## config.mk

```make
export PLATFORM = ihp-sg13g2
export DESIGN_NAME = winograd_seq
export DESIGN_NICKNAME = d
export VERILOG_FILES = /design/src/rtl/winograd_seq.sv
export SDC_FILE = /design/constraint.sdc
export NUM_CORES = 1
export LEC_CHECK = 0
export BUFFER_PORTS_ARGS = -buffer_cell sg13g2_buf_2
export CAP_MARGIN = 20
export CORE_UTILIZATION = 29
export DETAILED_ROUTE_END_ITERATION = 6
export PLACE_DENSITY = 0.5
export SLEW_MARGIN = 0
export SYNTH_ARGS = -nofsm -noshare
export SYNTH_HDL_FRONTEND = slang
export SYNTH_SLANG_ARGS = --single-unit
```

## constraint.sdc

```tcl
create_clock -name clk_i -period 4.1 [get_ports clk_i]
set_clock_uncertainty 0.15 [all_clocks]
set_input_delay 0.41 -clock clk_i [delete_from_list [all_inputs] [get_ports clk_i]]
set_output_delay 0.41 -clock clk_i [all_outputs]
set_load 0.02 [all_outputs]
```

## src/rtl/winograd_seq.sv

```systemverilog
// Sequencer for the winograd 8-pair inner-product unit: streams chunks into the unit,
// tracks them across its latency and accumulates the raw out[0]+out[1] sums of a job.
module winograd_seq #(
    parameter int  IN_SIZE_0  = 8,
    parameter int  IN_SIZE_1  = 8,
    parameter int  LEN_W      = 8,
    parameter int  WG_LATENCY = 3,
    localparam int OUT_SIZE   = ((IN_SIZE_1 + 1) * 2) + 6,
    localparam int ACC_W      = OUT_SIZE + 1 + LEN_W
) (
    input  logic                            clk_i,
    input  logic                            rst_i,
    input  logic                            start_i,
    input  logic [LEN_W-1:0]                len_i,
    output logic                            busy_o,
    input  logic                            in_valid_i,
    output logic                            in_ready_o,
    input  logic [0:7][IN_SIZE_0-1:0]       in_0_i,
    input  logic [0:7][IN_SIZE_1-1:0]       in_1_i,
    output logic [0:7][IN_SIZE_0-1:0]       wg_in_0_o,
    output logic [0:7][IN_SIZE_1-1:0]       wg_in_1_o,
    input  logic [0:1][OUT_SIZE-1:0]        wg_out_i,
    output logic                            res_valid_o,
    input  logic                            res_ready_i,
    output logic [ACC_W-1:0]                res_o
);

    localparam logic [1:0] IDLE   = 2'd0;
    localparam logic [1:0] STREAM = 2'd1;
    localparam logic [1:0] DRAIN  = 2'd2;
    localparam logic [1:0] DONE   = 2'd3;

    logic [1:0]            state;
    logic [LEN_W-1:0]      len;
    logic [LEN_W-1:0]      issued;
    logic [WG_LATENCY-1:0] in_flight;
    logic [ACC_W-1:0]      acc;
    logic [ACC_W-1:0]      out_sum;
    logic                  fire;
    logic                  last_fire;
    logic                  tail;

    assign in_ready_o  = (state == STREAM) && (issued < len);
    assign fire        = in_valid_i && in_ready_o;
    assign last_fire   = fire && (issued == len - LEN_W'(1));
    assign tail        = in_flight[WG_LATENCY-1];
    assign busy_o      = (state != IDLE);
    assign res_valid_o = (state == DONE);
    assign res_o       = acc;

    // Both unit outputs are sign-extended to the accumulator width before summing
    assign out_sum = {{(ACC_W-OUT_SIZE){wg_out_i[0][OUT_SIZE-1]}}, wg_out_i[0]}
                   + {{(ACC_W-OUT_SIZE){wg_out_i[1][OUT_SIZE-1]}}, wg_out_i[1]};

    always_ff @(posedge clk_i) begin
        if (rst_i) begin
            state     <= IDLE;
            len       <= '0;
            issued    <= '0;
            in_flight <= '0;
            acc       <= '0;
            wg_in_0_o <= '0;
            wg_in_1_o <= '0;
        end else begin
            // The tail bit marks the cycle when wg_out_i belongs to a real chunk
            in_flight <= (in_flight << 1) | WG_LATENCY'(fire);

            if (fire) begin
                wg_in_0_o <= in_0_i;
                wg_in_1_o <= in_1_i;
                issued    <= issued + LEN_W'(1);
            end else begin
                wg_in_0_o <= '0;
                wg_in_1_o <= '0;
            end

            if (tail) begin
                acc <= acc + out_sum;
            end

            case (state)
                IDLE: begin
                    if (start_i) begin
                        len    <= len_i;
                        issued <= '0;
                        acc    <= '0;
                        state  <= (len_i == '0) ? DONE : STREAM;
                    end
                end
                STREAM: begin
                    if (last_fire) begin
                        state <= DRAIN;
                    end
                end
                DRAIN: begin
                    if (in_flight == '0) begin
                        state <= DONE;
                    end
                end
                DONE: begin
                    if (res_ready_i) begin
                        state <= IDLE;
                    end
                end
                default: state <= IDLE;
            endcase
        end
    end

endmodule
```

# --- After elaboration in Yosys (flattened, before gate mapping) ---
# Cells that the tools add are included.
totals:
  in_bits: 189
  register_bits: 182
  output_inout_bits: 164
op_classes:
  order_cmp: 1
  bitwise_logic: 2
  mux: 12
  reduce_logical: 10
  add_sub_neg: 4
  eq_ne: 8
op_table:
  columns: ["cell", "count"]
  rows:
  - ["33-bit two-way mux", 3]
  - ["33-bit adder", 1]
  - ["24-bit by 24-bit adder with 25-bit output", 1]
  - ["8-bit two-way mux", 3]
  - ["2-bit two-way mux", 5]
  - ["8-bit by 1-bit adder with 8-bit output, second input constant", 1]
  - ["8-bit equality test", 1]
  - ["8-bit zero test", 1]
  - ["8-bit less-than comparator", 1]
  - ["2-bit one-hot mux with 4 select lines", 1]
  - ["8-bit by 1-bit subtractor with 8-bit output, second input constant", 1]
  - ["2-bit != test, second input constant", 3]
  - ["2-bit equality test, second input constant", 2]
  - ["4-bit AND reduction", 1]
  - ["1-bit logical AND", 3]
  - ["3-bit zero test", 1]
  - ["3-bit by 1-bit OR with 3-bit output", 1]
  - ["2-bit by 1-bit equality test with 1-bit output, second input constant", 1]
  - ["2-bit zero test", 1]
  - ["2-bit by 1-bit != test with 1-bit output, second input constant", 1]
  - ["2-bit AND reduction", 1]
  - ["2-bit nonzero test", 1]
  - ["2-bit OR reduction", 1]
  - ["1-bit NOT", 1]

# --- Longest topological paths before layout ---
# Gate-level depths: netlist of the first run.
logic_depth:
  ltp_word: 6
  depth_mapped: 25
  mapped_depth_nobuf: 20

# --- Worst setup path before layout of the first run ---
# Ideal clock, no wire load.
synth_path:
  kind: "input-to-reg"
  from: "input port wg_out_i[24] (netlist bit)"
  to: "register acc[27], in the netlist res_o[27]"
  t_arrival_ps: 3182
  setup_slack_ps: 646
  cell_stages: 24
  n_path_buf: 4
  setup_ps: 122
  path_cell_list: "buf_8 a22oi_1 o21ai_1 nand3_1 a22oi_1 buf_8 or3_1 buf_8 a21oi_1 nand2b_2 a22oi_1 nand3b_1 a22oi_1 a221oi_1 o21ai_1 nor4_2 or4_2 o21ai_1 nand4_1 a21o_1 buf_8 a21oi_2 mux2_1 mux2_1"
synth_between:
  elab_chain_cells: 5
synth_rtl:
  columns: ["element", "line_no", "source"]
  rows:
  - ["start: declaration", "22", "input logic [0:1][OUT_SIZE-1:0] wg_out_i,"]
  - ["24-bit by 24-bit adder with 25-bit output (*)", "53", "+ {{(ACC_W-OUT_SIZE){wg_out_i[1][OUT_SIZE-1]}}, wg_out_i[1]};"]
  - ["33-bit adder (*)", "78", "acc <= acc + out_sum;"]
  - ["33-bit two-way mux (*)", "77", "if (tail) begin"]
  - ["33-bit two-way mux", "83", "if (start_i) begin"]
  - ["33-bit two-way mux (*)", "81", "case (state)"]
  - ["end signal: assignment", "78", null]
  - ["end: declaration", "37", "logic [ACC_W-1:0] acc;"]
# Every way passes the cells marked *; elsewhere a longest branch is shown, timed or not.
# A chain may end at the register's enable or synchronous reset.

# --- Worst setup path in the final report of the first run ---
layout_path:
  from: "input port wg_out_i[0] (netlist bit)"
  to: "register acc[32], in the netlist res_o[32]"
# Same word-level chain as after synthesis.

==> results.sh, run 1 <==
export IMPL_crit_path_start_kind="primary input"
export IMPL_start_util_pct=29.6
export IMPL_slowest_stage="a22oi_1"
export IMPL_vias=8592
export IMPL_grt_overflow_total=0
export IMPL_power_density_nw_per_um2=194
export IMPL_cts_setup_buffers=0
export IMPL_min_delay_start="in_0_i[23]"
export IMPL_slew_violations=0
export IMPL_required_ns=4.19
export IMPL_slew_headroom_pct=84.8
export IMPL_diodes=0
export IMPL_cts_sinks=182
export IMPL_ys_seq_elements=182
export IMPL_antenna_found_initial=0
export IMPL_dieArea_um2=78900
export IMPL_rrSetupSlack_ns=0.60
export IMPL_period_share_pct=89.4
export IMPL_grt_pass1_wl_mm=65.0
export IMPL_tightest_slew_ns=0.380
export IMPL_ant_nets=0
export IMPL_grt_max_degree=17
export IMPL_ios=353
export IMPL_arrival_ns=3.76
export IMPL_metal2Wirelength_mm=21.9
export IMPL_clock_fmax_ghz=0.273
export IMPL_cts_tree="built"
export IMPL_power_leakage_nw=2310
export IMPL_cp_max_fo=8
export IMPL_rr_endpoint="res_o[32]$_SDFF_PP0_"
export IMPL_grt_pass1_vias=9172
export IMPL_min_path_type="primary input to register"
export IMPL_hold_violations=0
export IMPL_io_buffers=352
export IMPL_ctsHtreeMaxLevel=5
export IMPL_drive_gt1_share_pct=24.9
export IMPL_path_class="primary input to register"
export IMPL_maxCapViolCount=0
export IMPL_syn_avg_cell_area_um2=16.6
export IMPL_drt_wl_total_mm=44.0
export IMPL_tns_ns=0
export IMPL_outcome="finished with violations"
export IMPL_place_hpwl_mm=35.3
export IMPL_crit_chain="buf_2 -> a22oi_1 -> o21ai_1 -> nand3_1 -> a22oi_1 -> buf_1 -> o21ai_1 -> a21oi_1 -> nand2b_1 -> o21ai_1 -> o21ai_1 -> a22oi_1 -> a221oi_1 -> o21ai_1 -> nor4_2 -> or4_2 -> a21oi_2 -> o21ai_1 -> a21o_1 -> buf_1 -> nand4_1 -> a21o_1 -> a21oi_2"
export IMPL_vias_per_cell=4.99
export IMPL_drc=0
export IMPL_r2r_start="res_o[0]$_SDFF_PP0_"
export IMPL_vdd_drop_max_mv=4.67
export IMPL_clk_path_buf_depth=3
export IMPL_cts_root_buf="buf_8"
export IMPL_floorplan_core_area_um2=59300
export IMPL_min_period_ns=3.67
export IMPL_dr_pass1_iters=4
export IMPL_cp_end_kind="register"
export IMPL_post_synth_num_cell_types=42
export IMPL_place_congestion=0.625
export IMPL_ys_warnings_count=1
export IMPL_drv_fanout=1
export IMPL_grt_util_all_layers_pct=7.18
export IMPL_post_drt_wl_per_cell_um=25.6
export IMPL_r2r_worst_path_cells=21
export IMPL_critPathMaxStageDelay_ns=0.27
export IMPL_area_growth_pct=40.9
export IMPL_metal3WireLength_mm=21.8
export IMPL_rows=64
export IMPL_rsz0062_at_grt="false"
export IMPL_p_total_mw=4.80
export IMPL_yosysSeqAreaShare_pct=50.8
export IMPL_path_clk_slew_ns=0.03
export IMPL_wl_metal4_um=295
export IMPL_hold_path_end="wg_in_0_o[23]$_SDFF_PP0_"
export IMPL_violations="fanout limit"
export IMPL_crit_top_cell="o21ai_1"
export IMPL_syn_area_um2=17500
export IMPL_clock_latency_ns=0.37
export IMPL_initialDrtViolationCount=239
export IMPL_layout_nets=1902
export IMPL_final_setup_viol_count=0
export IMPL_cts_buffers=49
export IMPL_tap_cells=0
export IMPL_die_y_um=281
export IMPL_synth_cells=1060
export IMPL_die_w_um=281
export IMPL_worstHoldPathCells=2
worst max-delay path, delay by kind of cell:
family / cells / cell delay [ns]
and+or+nand+nor: 5 / 0.67
buffers and inverters: 3 / 0.43
AOI/OAI and AO/OA: 15 / 2.23
through the flow:
| step | util [%] | hold slack, ns | cells | setup slack (ns) | area [um2] |
|---|---|---|---|---|---|
| after floorplan | - | 0.107 | 1241 | 0.646 | 18900 |
| after global placement | 36.6 | 0.114 | 1575 | 0.108 | 21700 |
| after detailed placement | 36.6 | 0.115 | 1575 | 0.0349 | 21700 |
| after CTS | 41.5 | 0.000364 | 1714 | 0.430 | 24600 |
| after global routing | 41.7 | 0.000245 | 1721 | 0.0717 | 24700 |
| final | 41.7 | 0.0355 | 1721 | 0.433 | 24700 |
cell usage in the layout (no fill, tap or decap), drive strengths merged, types with 25 or more instances in the layout:
master / instances
tiehi: 182
nor3: 25
dlygate4sd3: 87
a21oi: 70
nor2: 95
nand2: 75
nand3: 32
and2: 161
buf: 446
inv: 55
o21ai: 52
xnor2: 63
xor2: 28
dfrbpq: 182
sequential cells by signal, summed over array words and instances (netlist names):
name and count:
in_flight 3, issued 8, len 8, res_o 33
state 2, wg_in_0_o 64, wg_in_1_o 64
how the worst max path moves through the flow:
| stage | from | cells past startpoint | endpoint | slack (ns) |
|---|---|---|---|---|
| floorplan | wg_out_i[24] | 24 | res_o[27]$_SDFF_PP0_ | 0.65 |
| global placement | wg_out_i[0] | 23 | res_o[31]$_SDFF_PP0_ | 0.11 |
| detailed placement | wg_out_i[0] | 23 | res_o[31]$_SDFF_PP0_ | 0.03 |
| CTS | wg_out_i[0] | 23 | res_o[32]$_SDFF_PP0_ | 0.43 |
| global route | wg_out_i[0] | 23 | res_o[32]$_SDFF_PP0_ | 0.07 |
| finish | wg_out_i[0] | 23 | res_o[32]$_SDFF_PP0_ | 0.43 |
synthesized netlist by cell type, drive strengths merged:
master / number / area, um2
nor4: 16 / 196
a21o: 15 / 191
tiehi: 1 / 7.26
a21oi: 70 / 684
or4: 1 / 16.3
dlygate4sd2: 1 / 14.5
nor3: 25 / 256
o21ai: 52 / 472
nand3b: 7 / 88.9
xor2: 28 / 406
and2: 161 / 1460
or2: 13 / 122
xnor2: 63 / 914
a22oi: 13 / 141
nand4: 14 / 152
or3: 10 / 134
and3: 9 / 114
dfrbpq: 182 / 8920
inv: 45 / 245
nand3: 32 / 290
and4: 3 / 43.5
nand2: 75 / 548
nor2b: 18 / 163
a221oi: 17 / 247
nor2: 95 / 693
nand2b: 20 / 187
mux2: 12 / 220
buf: 62 / 624
what timing repair did:
item / 4_1_cts / 5_1_grt
hold buffers: 80 / 7
endpoints found under the hold margin: 80 / 7
resized for setup: 0 / 0
metal layers:
layer	vias to the layer above	GRT usage, %	share of wire (%)
Metal5	-	0	0.027
Metal4	2	0.00540	0.67
Metal3	65	13.0	50
Metal2	3738	15.9	50
Metal1	4787	-	-
kinds of logic (layout without fill, tap and decap cells):
group                     after synthesis  in the layout  share of synthesized area, %
DFF                                   182            182                          50.8
buffers and inverters                 108            588                          5.04
and+or+nand+nor                       499            499                          25.4
muxes                                  12             12                          1.25
AOI/OAI and AO/OA                     167            167                          9.88
xor gates and xnor gates               91             91                          7.53
other                                   1            182                        0.0414
area by class of cell:
| class | count | area, um2 |
|---|---|---|
| Tie cell | 182 | 1320 |
| Multi-Input combinational cell | 769 | 7740 |
| Inverter | 45 | 245 |
| Sequential cell | 182 | 8920 |
| Clock buffer | 49 | 1500 |
| Timing Repair Buffer | 484 | 4940 |
| Fill cell | 3696 | 34600 |
| Clock inverter | 10 | 54.4 |
where the power goes:
group	internal [mW]	total [mW]	switching, mW
Sequential	2.48	2.50	0.0174
Clock	1.17	1.75	0.581
Combinational	0.256	0.550	0.295
Total	3.90	4.80	0.893
(Power assumes the default switching activity.)
==> inputs of run 2 (changes only) <==
--- a/config.mk
+++ b/config.mk
@@ -7,6 +7,7 @@
 export LEC_CHECK = 0
 export BUFFER_PORTS_ARGS = -buffer_cell sg13g2_buf_2
 export CAP_MARGIN = 20
+export CORE_MARGIN = 24
 export CORE_UTILIZATION = 29
 export DETAILED_ROUTE_END_ITERATION = 6
 export PLACE_DENSITY = 0.5
==> constraint.sdc (replaced) <==
create_clock -name clk_i -period 4.5 [get_ports clk_i]
set_clock_uncertainty 0.15 [all_clocks]
set_input_delay 0.45 -clock clk_i [delete_from_list [all_inputs] [get_ports clk_i]]
set_output_delay 0.45 -clock clk_i [all_outputs]
set_load 0.02 [all_outputs]
==> run 2 against run 1 <==
The run still ends with fanout limit unresolved. Die area rose by 9.5%. Non-clock buffer count fell by 89. Clock-buffer cell count did not move. Power fell by 9.9%. Sequential power fell by 9.2%. Critical path depth rose by 1. Clock power fell by 9%. Worst setup slack improved by 0.22 ns. Final area fell by 5.8%.
==> results.sh, run 2 (synthesis gave the netlist of run 1 again) <==
export IMPL_outcome="finished with violations"
export IMPL_violations="fanout limit"
export IMPL_hold_violations=0
export IMPL_die_w_um=294
export IMPL_crit_path_start_kind="primary input"
export IMPL_cts_buffers=49
export IMPL_drive_gt1_share_pct=26.2
export IMPL_final_cell_area_um2=23300
export IMPL_fin_util_pct=39.2
export IMPL_cts_tree="built"
export IMPL_grt_pass1_vias=9038
export IMPL_final_common_cell="buf_2"
export IMPL_start_util_pct=29.5
export IMPL_required_ns=4.60
export IMPL_grt_pass1_wl_mm=66.5
export IMPL_r2r_start="res_o[0]$_SDFF_PP0_"
export IMPL_n_fill_cell=3837
export IMPL_post_drt_wl_per_cell_um=28.2
export IMPL_area_growth_pct=32.7
export IMPL_drc=0
export IMPL_setup_ws_ns=0.654
export IMPL_layout_nets=1813
export IMPL_metal3WireLength_mm=24.1
export IMPL_floorplan_core_area_um2=59500
export IMPL_min_path_type="primary input to register"
export IMPL_multiInputGateArea_um2=7740
export IMPL_vdd_drop_max_mv=2.10
export IMPL_seq_area_um2=8920
export IMPL_min_period_ns=3.85
export IMPL_path_clk_slew_ns=0.03
export IMPL_pre_cts_slack_ns=0.288
export IMPL_final_cells=1632
export IMPL_maxCapViolCount=0
export IMPL_die_y_um=294
export IMPL_cp_max_fo=8
export IMPL_grt_overflow_total=0
export IMPL_cts_sinks=182
export IMPL_ctsHtreeMaxLevel=5
export IMPL_rsz0062_at_grt="false"
export IMPL_initialDrtViolationCount=371
export IMPL_drv_fanout=1
export IMPL_cp_end_kind="register"
export IMPL_period_share_pct=85.5
export IMPL_holdBufCountCts=0
export IMPL_diodes=0
export IMPL_hold_path_end="wg_in_1_o[29]$_SDFF_PP0_"
export IMPL_place_hpwl_mm=38.8
export IMPL_cts_setup_buffers=0
export IMPL_vias_per_cell=5.14
export IMPL_vias=8381
export IMPL_dr_pass1_iters=5
export IMPL_final_cell_mix="buf_2, dfrbpq_1, tiehi"
export IMPL_slew_headroom_pct=84.9
export IMPL_clock_latency_ns=0.37
export IMPL_cts_root_buf="buf_8"
export IMPL_ant_nets=0
export IMPL_tightest_slew_ns=0.380
export IMPL_dieArea_um2=86400
export IMPL_grt_max_degree=17
export IMPL_power_density_nw_per_um2=186
export IMPL_metal2Wirelength_mm=21.5
export IMPL_tap_cells=0
export IMPL_cts_resized=0
export IMPL_ios=353
export IMPL_rr_endpoint="res_o[31]$_SDFF_PP0_"
export IMPL_arrival_ns=3.94
export IMPL_grt_util_all_layers_pct=6.95
export IMPL_final_setup_viol_count=0
export IMPL_r2r_worst_path_cells=21
export IMPL_power_leakage_nw=2370
export IMPL_placed_cell_area_um2=21700
export IMPL_holdWs_ns=0.0704
export IMPL_drt_wl_total_mm=46.1
export IMPL_io_buffers=352
export IMPL_clk_path_buf_depth=3
export IMPL_slew_violations=0
export IMPL_tns_ns=0
export IMPL_worstHoldPathCells=2
export IMPL_rrSetupSlack_ns=0.99
export IMPL_p_total_mw=4.32
export IMPL_rows=64
export IMPL_place_congestion=0.614
export IMPL_antenna_found_initial=0
export IMPL_min_delay_start="in_1_i[29]"
export IMPL_clock_fmax_ghz=0.260
export IMPL_path_class="primary input to register"
export IMPL_dp_cells=1573
export IMPL_wl_metal4_um=379
==> run 2: cell count changes in the layout (fill, tap and decap cells not counted), sizes merged <==
| cell | before | now |
|---|---|---|
| buf | 446 | 444 |
| dlygate4sd3 | 87 | 0 |
==> run 2: layout make-up <==
class / count / area share [%]
Clock inverter: 10 / 0.234
Sequential cell: 182 / 38.3
Multi-Input combinational cell: 769 / 33.2
Inverter: 45 / 1.05
Tie cell: 182 / 5.67
Clock buffer: 49 / 6.46
Timing Repair Buffer: 395 / 15.1
==> run 2: per-layer routing <==
metal | global-route usage, % | part of all wire [%]
Metal5 | 0 | 0
Metal4 | 0 | 0.82
Metal3 | 13.2 | 52
Metal2 | 14.6 | 47
==> run 2: power by group <==
group          switching (mW)  internal (mW)
clock                   0.531           1.06
sequential             0.0157           2.26
combinational           0.262          0.191
total                   0.809           3.51
==> run 2: worst max path at each step <==
stage	start	slack, ns	cells after the start	to
CTS	wg_out_i[0]	0.68	24	res_o[31]$_SDFF_PP0_
global placement	wg_out_i[0]	0.35	24	res_o[31]$_SDFF_PP0_
floorplan	wg_out_i[24]	1.01	24	res_o[27]$_SDFF_PP0_
finish	wg_out_i[0]	0.65	24	res_o[31]$_SDFF_PP0_
detailed placement	wg_out_i[0]	0.29	24	res_o[31]$_SDFF_PP0_
global route	wg_out_i[0]	0.30	24	res_o[31]$_SDFF_PP0_
==> run 2: worst max-delay path, stage by stage <==
cell and delay (ns):
buf_2 0.10, a22oi_1 0.11, o21ai_1 0.23, nand3_1 0.14
a22oi_1 0.16, buf_1 0.21, nor3_1 0.10, o21ai_1 0.10
a21oi_1 0.14, buf_1 0.16, xor2_1 0.15, a221oi_1 0.26
a21oi_1 0.08, a22oi_1 0.10, o21ai_1 0.11, nor4_2 0.17
or4_2 0.16, a21oi_2 0.10, o21ai_1 0.20, a21o_1 0.19
buf_1 0.16, nand4_1 0.13, mux2_1 0.16, nand3b_1 0.07
==> inputs of run 3 (changes only) <==
==> constraint.sdc (replaced) <==
create_clock -name clk_i -period 4.6 [get_ports clk_i]
set_clock_uncertainty 0.15 [all_clocks]
set_input_delay 0.46 -clock clk_i [delete_from_list [all_inputs] [get_ports clk_i]]
set_output_delay 0.46 -clock clk_i [all_outputs]
set_load 0.02 [all_outputs]
==> run 3 against run 2 <==
The flow still finishes with violations (fanout limit). Critical path depth unchanged. Die area is the same. Combinational power fell by 2%. Final area hardly changed. Sequential share of layout area barely moved. Flip-flop and latch count is the same. Largest cell class unchanged. Largest power group unchanged.
==> results.sh, run 3 (synthesis gave the netlist of run 1 again) <==
export IMPL_power_density_nw_per_um2=182
export IMPL_slew_violations=0
export IMPL_slew_headroom_pct=83.8
export IMPL_io_buffers=352
export IMPL_clock_latency_ns=0.38
export IMPL_drc=0
export IMPL_floorplan_core_area_um2=59500
export IMPL_violations="fanout limit"
export IMPL_cts_root_buf="buf_8"
export IMPL_die_w_um=294
export IMPL_crit_path_start_kind="primary input"
export IMPL_arrival_ns=3.98
export IMPL_grt_pass1_vias=8913
export IMPL_initialDrtViolationCount=310
export IMPL_grt_max_degree=17
export IMPL_dr_pass1_iters=4
export IMPL_drive_gt1_share_pct=26.2
export IMPL_dp_cells=1572
export IMPL_vias=8246
export IMPL_tightest_slew_ns=0.405
export IMPL_period_share_pct=84.3
export IMPL_die_y_um=294
export IMPL_outcome="finished with violations"
export IMPL_final_cells=1631
export IMPL_drv_fanout=1
export IMPL_use_metal4_pct=0
export IMPL_rsz0062_at_grt="false"
export IMPL_drt_wl_total_mm=45.6
export IMPL_cts_sinks=182
export IMPL_critPathTopFamily="compound AO/OA/AOI/OAI gates"
export IMPL_cp_max_fo=8
export IMPL_antenna_found_initial=0
export IMPL_min_period_ns=3.88
export IMPL_critPathMaxStageDelay_ns=0.26
export IMPL_place_hpwl_mm=38.5
export IMPL_cts_buffers=49
export IMPL_ant_nets=0
export IMPL_crit_buf_inv=4
export IMPL_vias_per_cell=5.06
export IMPL_grt_pass1_wl_mm=65.5
export IMPL_crit_top_cell="o21ai_1"
export IMPL_place_congestion=0.617
export IMPL_clock_fmax_ghz=0.258
export IMPL_power_leakage_nw=2370
export IMPL_cts_tree="built"
export IMPL_start_util_pct=29.5
export IMPL_placed_cell_area_um2=21700
export IMPL_ios=353
export IMPL_final_cell_mix="buf_2, dfrbpq_1, tiehi"
export IMPL_cts_setup_buffers=0
export IMPL_vdd_drop_max_mv=5.50
export IMPL_required_ns=4.70
export IMPL_cts_resized=0
export IMPL_tap_cells=0
export IMPL_final_cell_area_um2=23300
export IMPL_metal3WireLength_mm=24.0
export IMPL_diodes=0
export IMPL_grt_overflow_total=0
export IMPL_hold_violations=0
export IMPL_path_class="primary input to register"
export IMPL_grt_util_metal2_pct=14.4
export IMPL_clk_path_buf_depth=3
export IMPL_grt_busiest_layer="Metal2"
export IMPL_cp_end_kind="register"
export IMPL_layout_nets=1812
export IMPL_setup_ws_ns=0.720
export IMPL_area_growth_pct=32.7
export IMPL_path_clk_slew_ns=0.04
export IMPL_metal2Wirelength_mm=21.2
export IMPL_grt_util_all_layers_pct=6.85
export IMPL_pre_cts_slack_ns=0.373
export IMPL_holdBufCountCts=0
export IMPL_crit_chain="buf_2 -> a22oi_1 -> o21ai_1 -> nand3_1 -> a22oi_1 -> buf_1 -> nor3_1 -> o21ai_1 -> a21oi_1 -> buf_1 -> xor2_1 -> a221oi_1 -> a21oi_1 -> a22oi_1 -> o21ai_1 -> nor4_2 -> or4_2 -> a21oi_2 -> o21ai_1 -> a21o_1 -> buf_1 -> nand4_1 -> a21o_1 -> a21oi_2"
export IMPL_maxCapViolCount=0
export IMPL_dieArea_um2=86400
export IMPL_rows=64
export IMPL_final_common_cell="buf_2"
export IMPL_grt_use_metal3_pct=13.1
export IMPL_min_path_type="primary input to register"
export IMPL_tns_ns=0
export IMPL_wl_metal4_um=381
export IMPL_slowest_stage="a221oi_1"
export IMPL_post_drt_wl_per_cell_um=28.0
export IMPL_final_setup_viol_count=0
export IMPL_ctsHtreeMaxLevel=5
## run 3: power by group
group	total [mW]	switching [mW]	internal [mW]
Sequential	2.23	0.0154	2.21
Clock	1.57	0.525	1.04
Combinational	0.444	0.257	0.186
## run 3: final cells by class
type,count,area [um2]
Fill cell,3849,36200
Sequential cell,182,8920
Multi-Input combinational cell,769,7740
Timing Repair Buffer,394,3500
Clock buffer,49,1500
Tie cell,182,1320
Inverter,45,245
Clock inverter,10,54.4
## run 3: path summary, 6_finish.rpt
check                           from                      end  slack (ns)  depth (start not counted)
max                      wg_out_i[0]     res_o[32]$_SDFF_PP0_        0.72                         24
min                        in_1_i[8]  wg_in_1_o[8]$_SDFF_PP0_        0.08                          2
max reg2reg      res_o[0]$_SDFF_PP0_     res_o[32]$_SDFF_PP0_        1.04                         21
min reg2reg  in_flight[1]$_SDFF_PP0_  in_flight[2]$_SDFF_PP0_        0.12                          1
## run 3: stage by stage
stage | hold WS, ns | power, mW | util [%]
5_1_grt | 0.0319 | 4.40 | 39.2
3_5_place_dp | 0.114 | 2.69 | 36.5
2_1_floorplan | 0.107 | 2.53 | -
3_3_place_gp | 0.113 | 2.69 | 36.5
6_report | 0.0818 | 4.23 | 39.2
4_1_cts | 0.0392 | 4.28 | 39.2
## run 3: worst reg2reg max path, delay by kind of cell, from the launching register on
kind | cells | stage delay (ns)
AND/OR/NAND/NOR | 4 | 0.54
AO/OA/AOI/OAI | 16 | 2.35
flip-flops | 1 | 0.23
buffers and inverters | 1 | 0.18
## run 3: layer usage
layer	up-vias	part of all wire [%]
Metal3	84	53
Metal1	4603	-
Metal2	3559	47
Metal4	0	0.84
Metal5	-	0
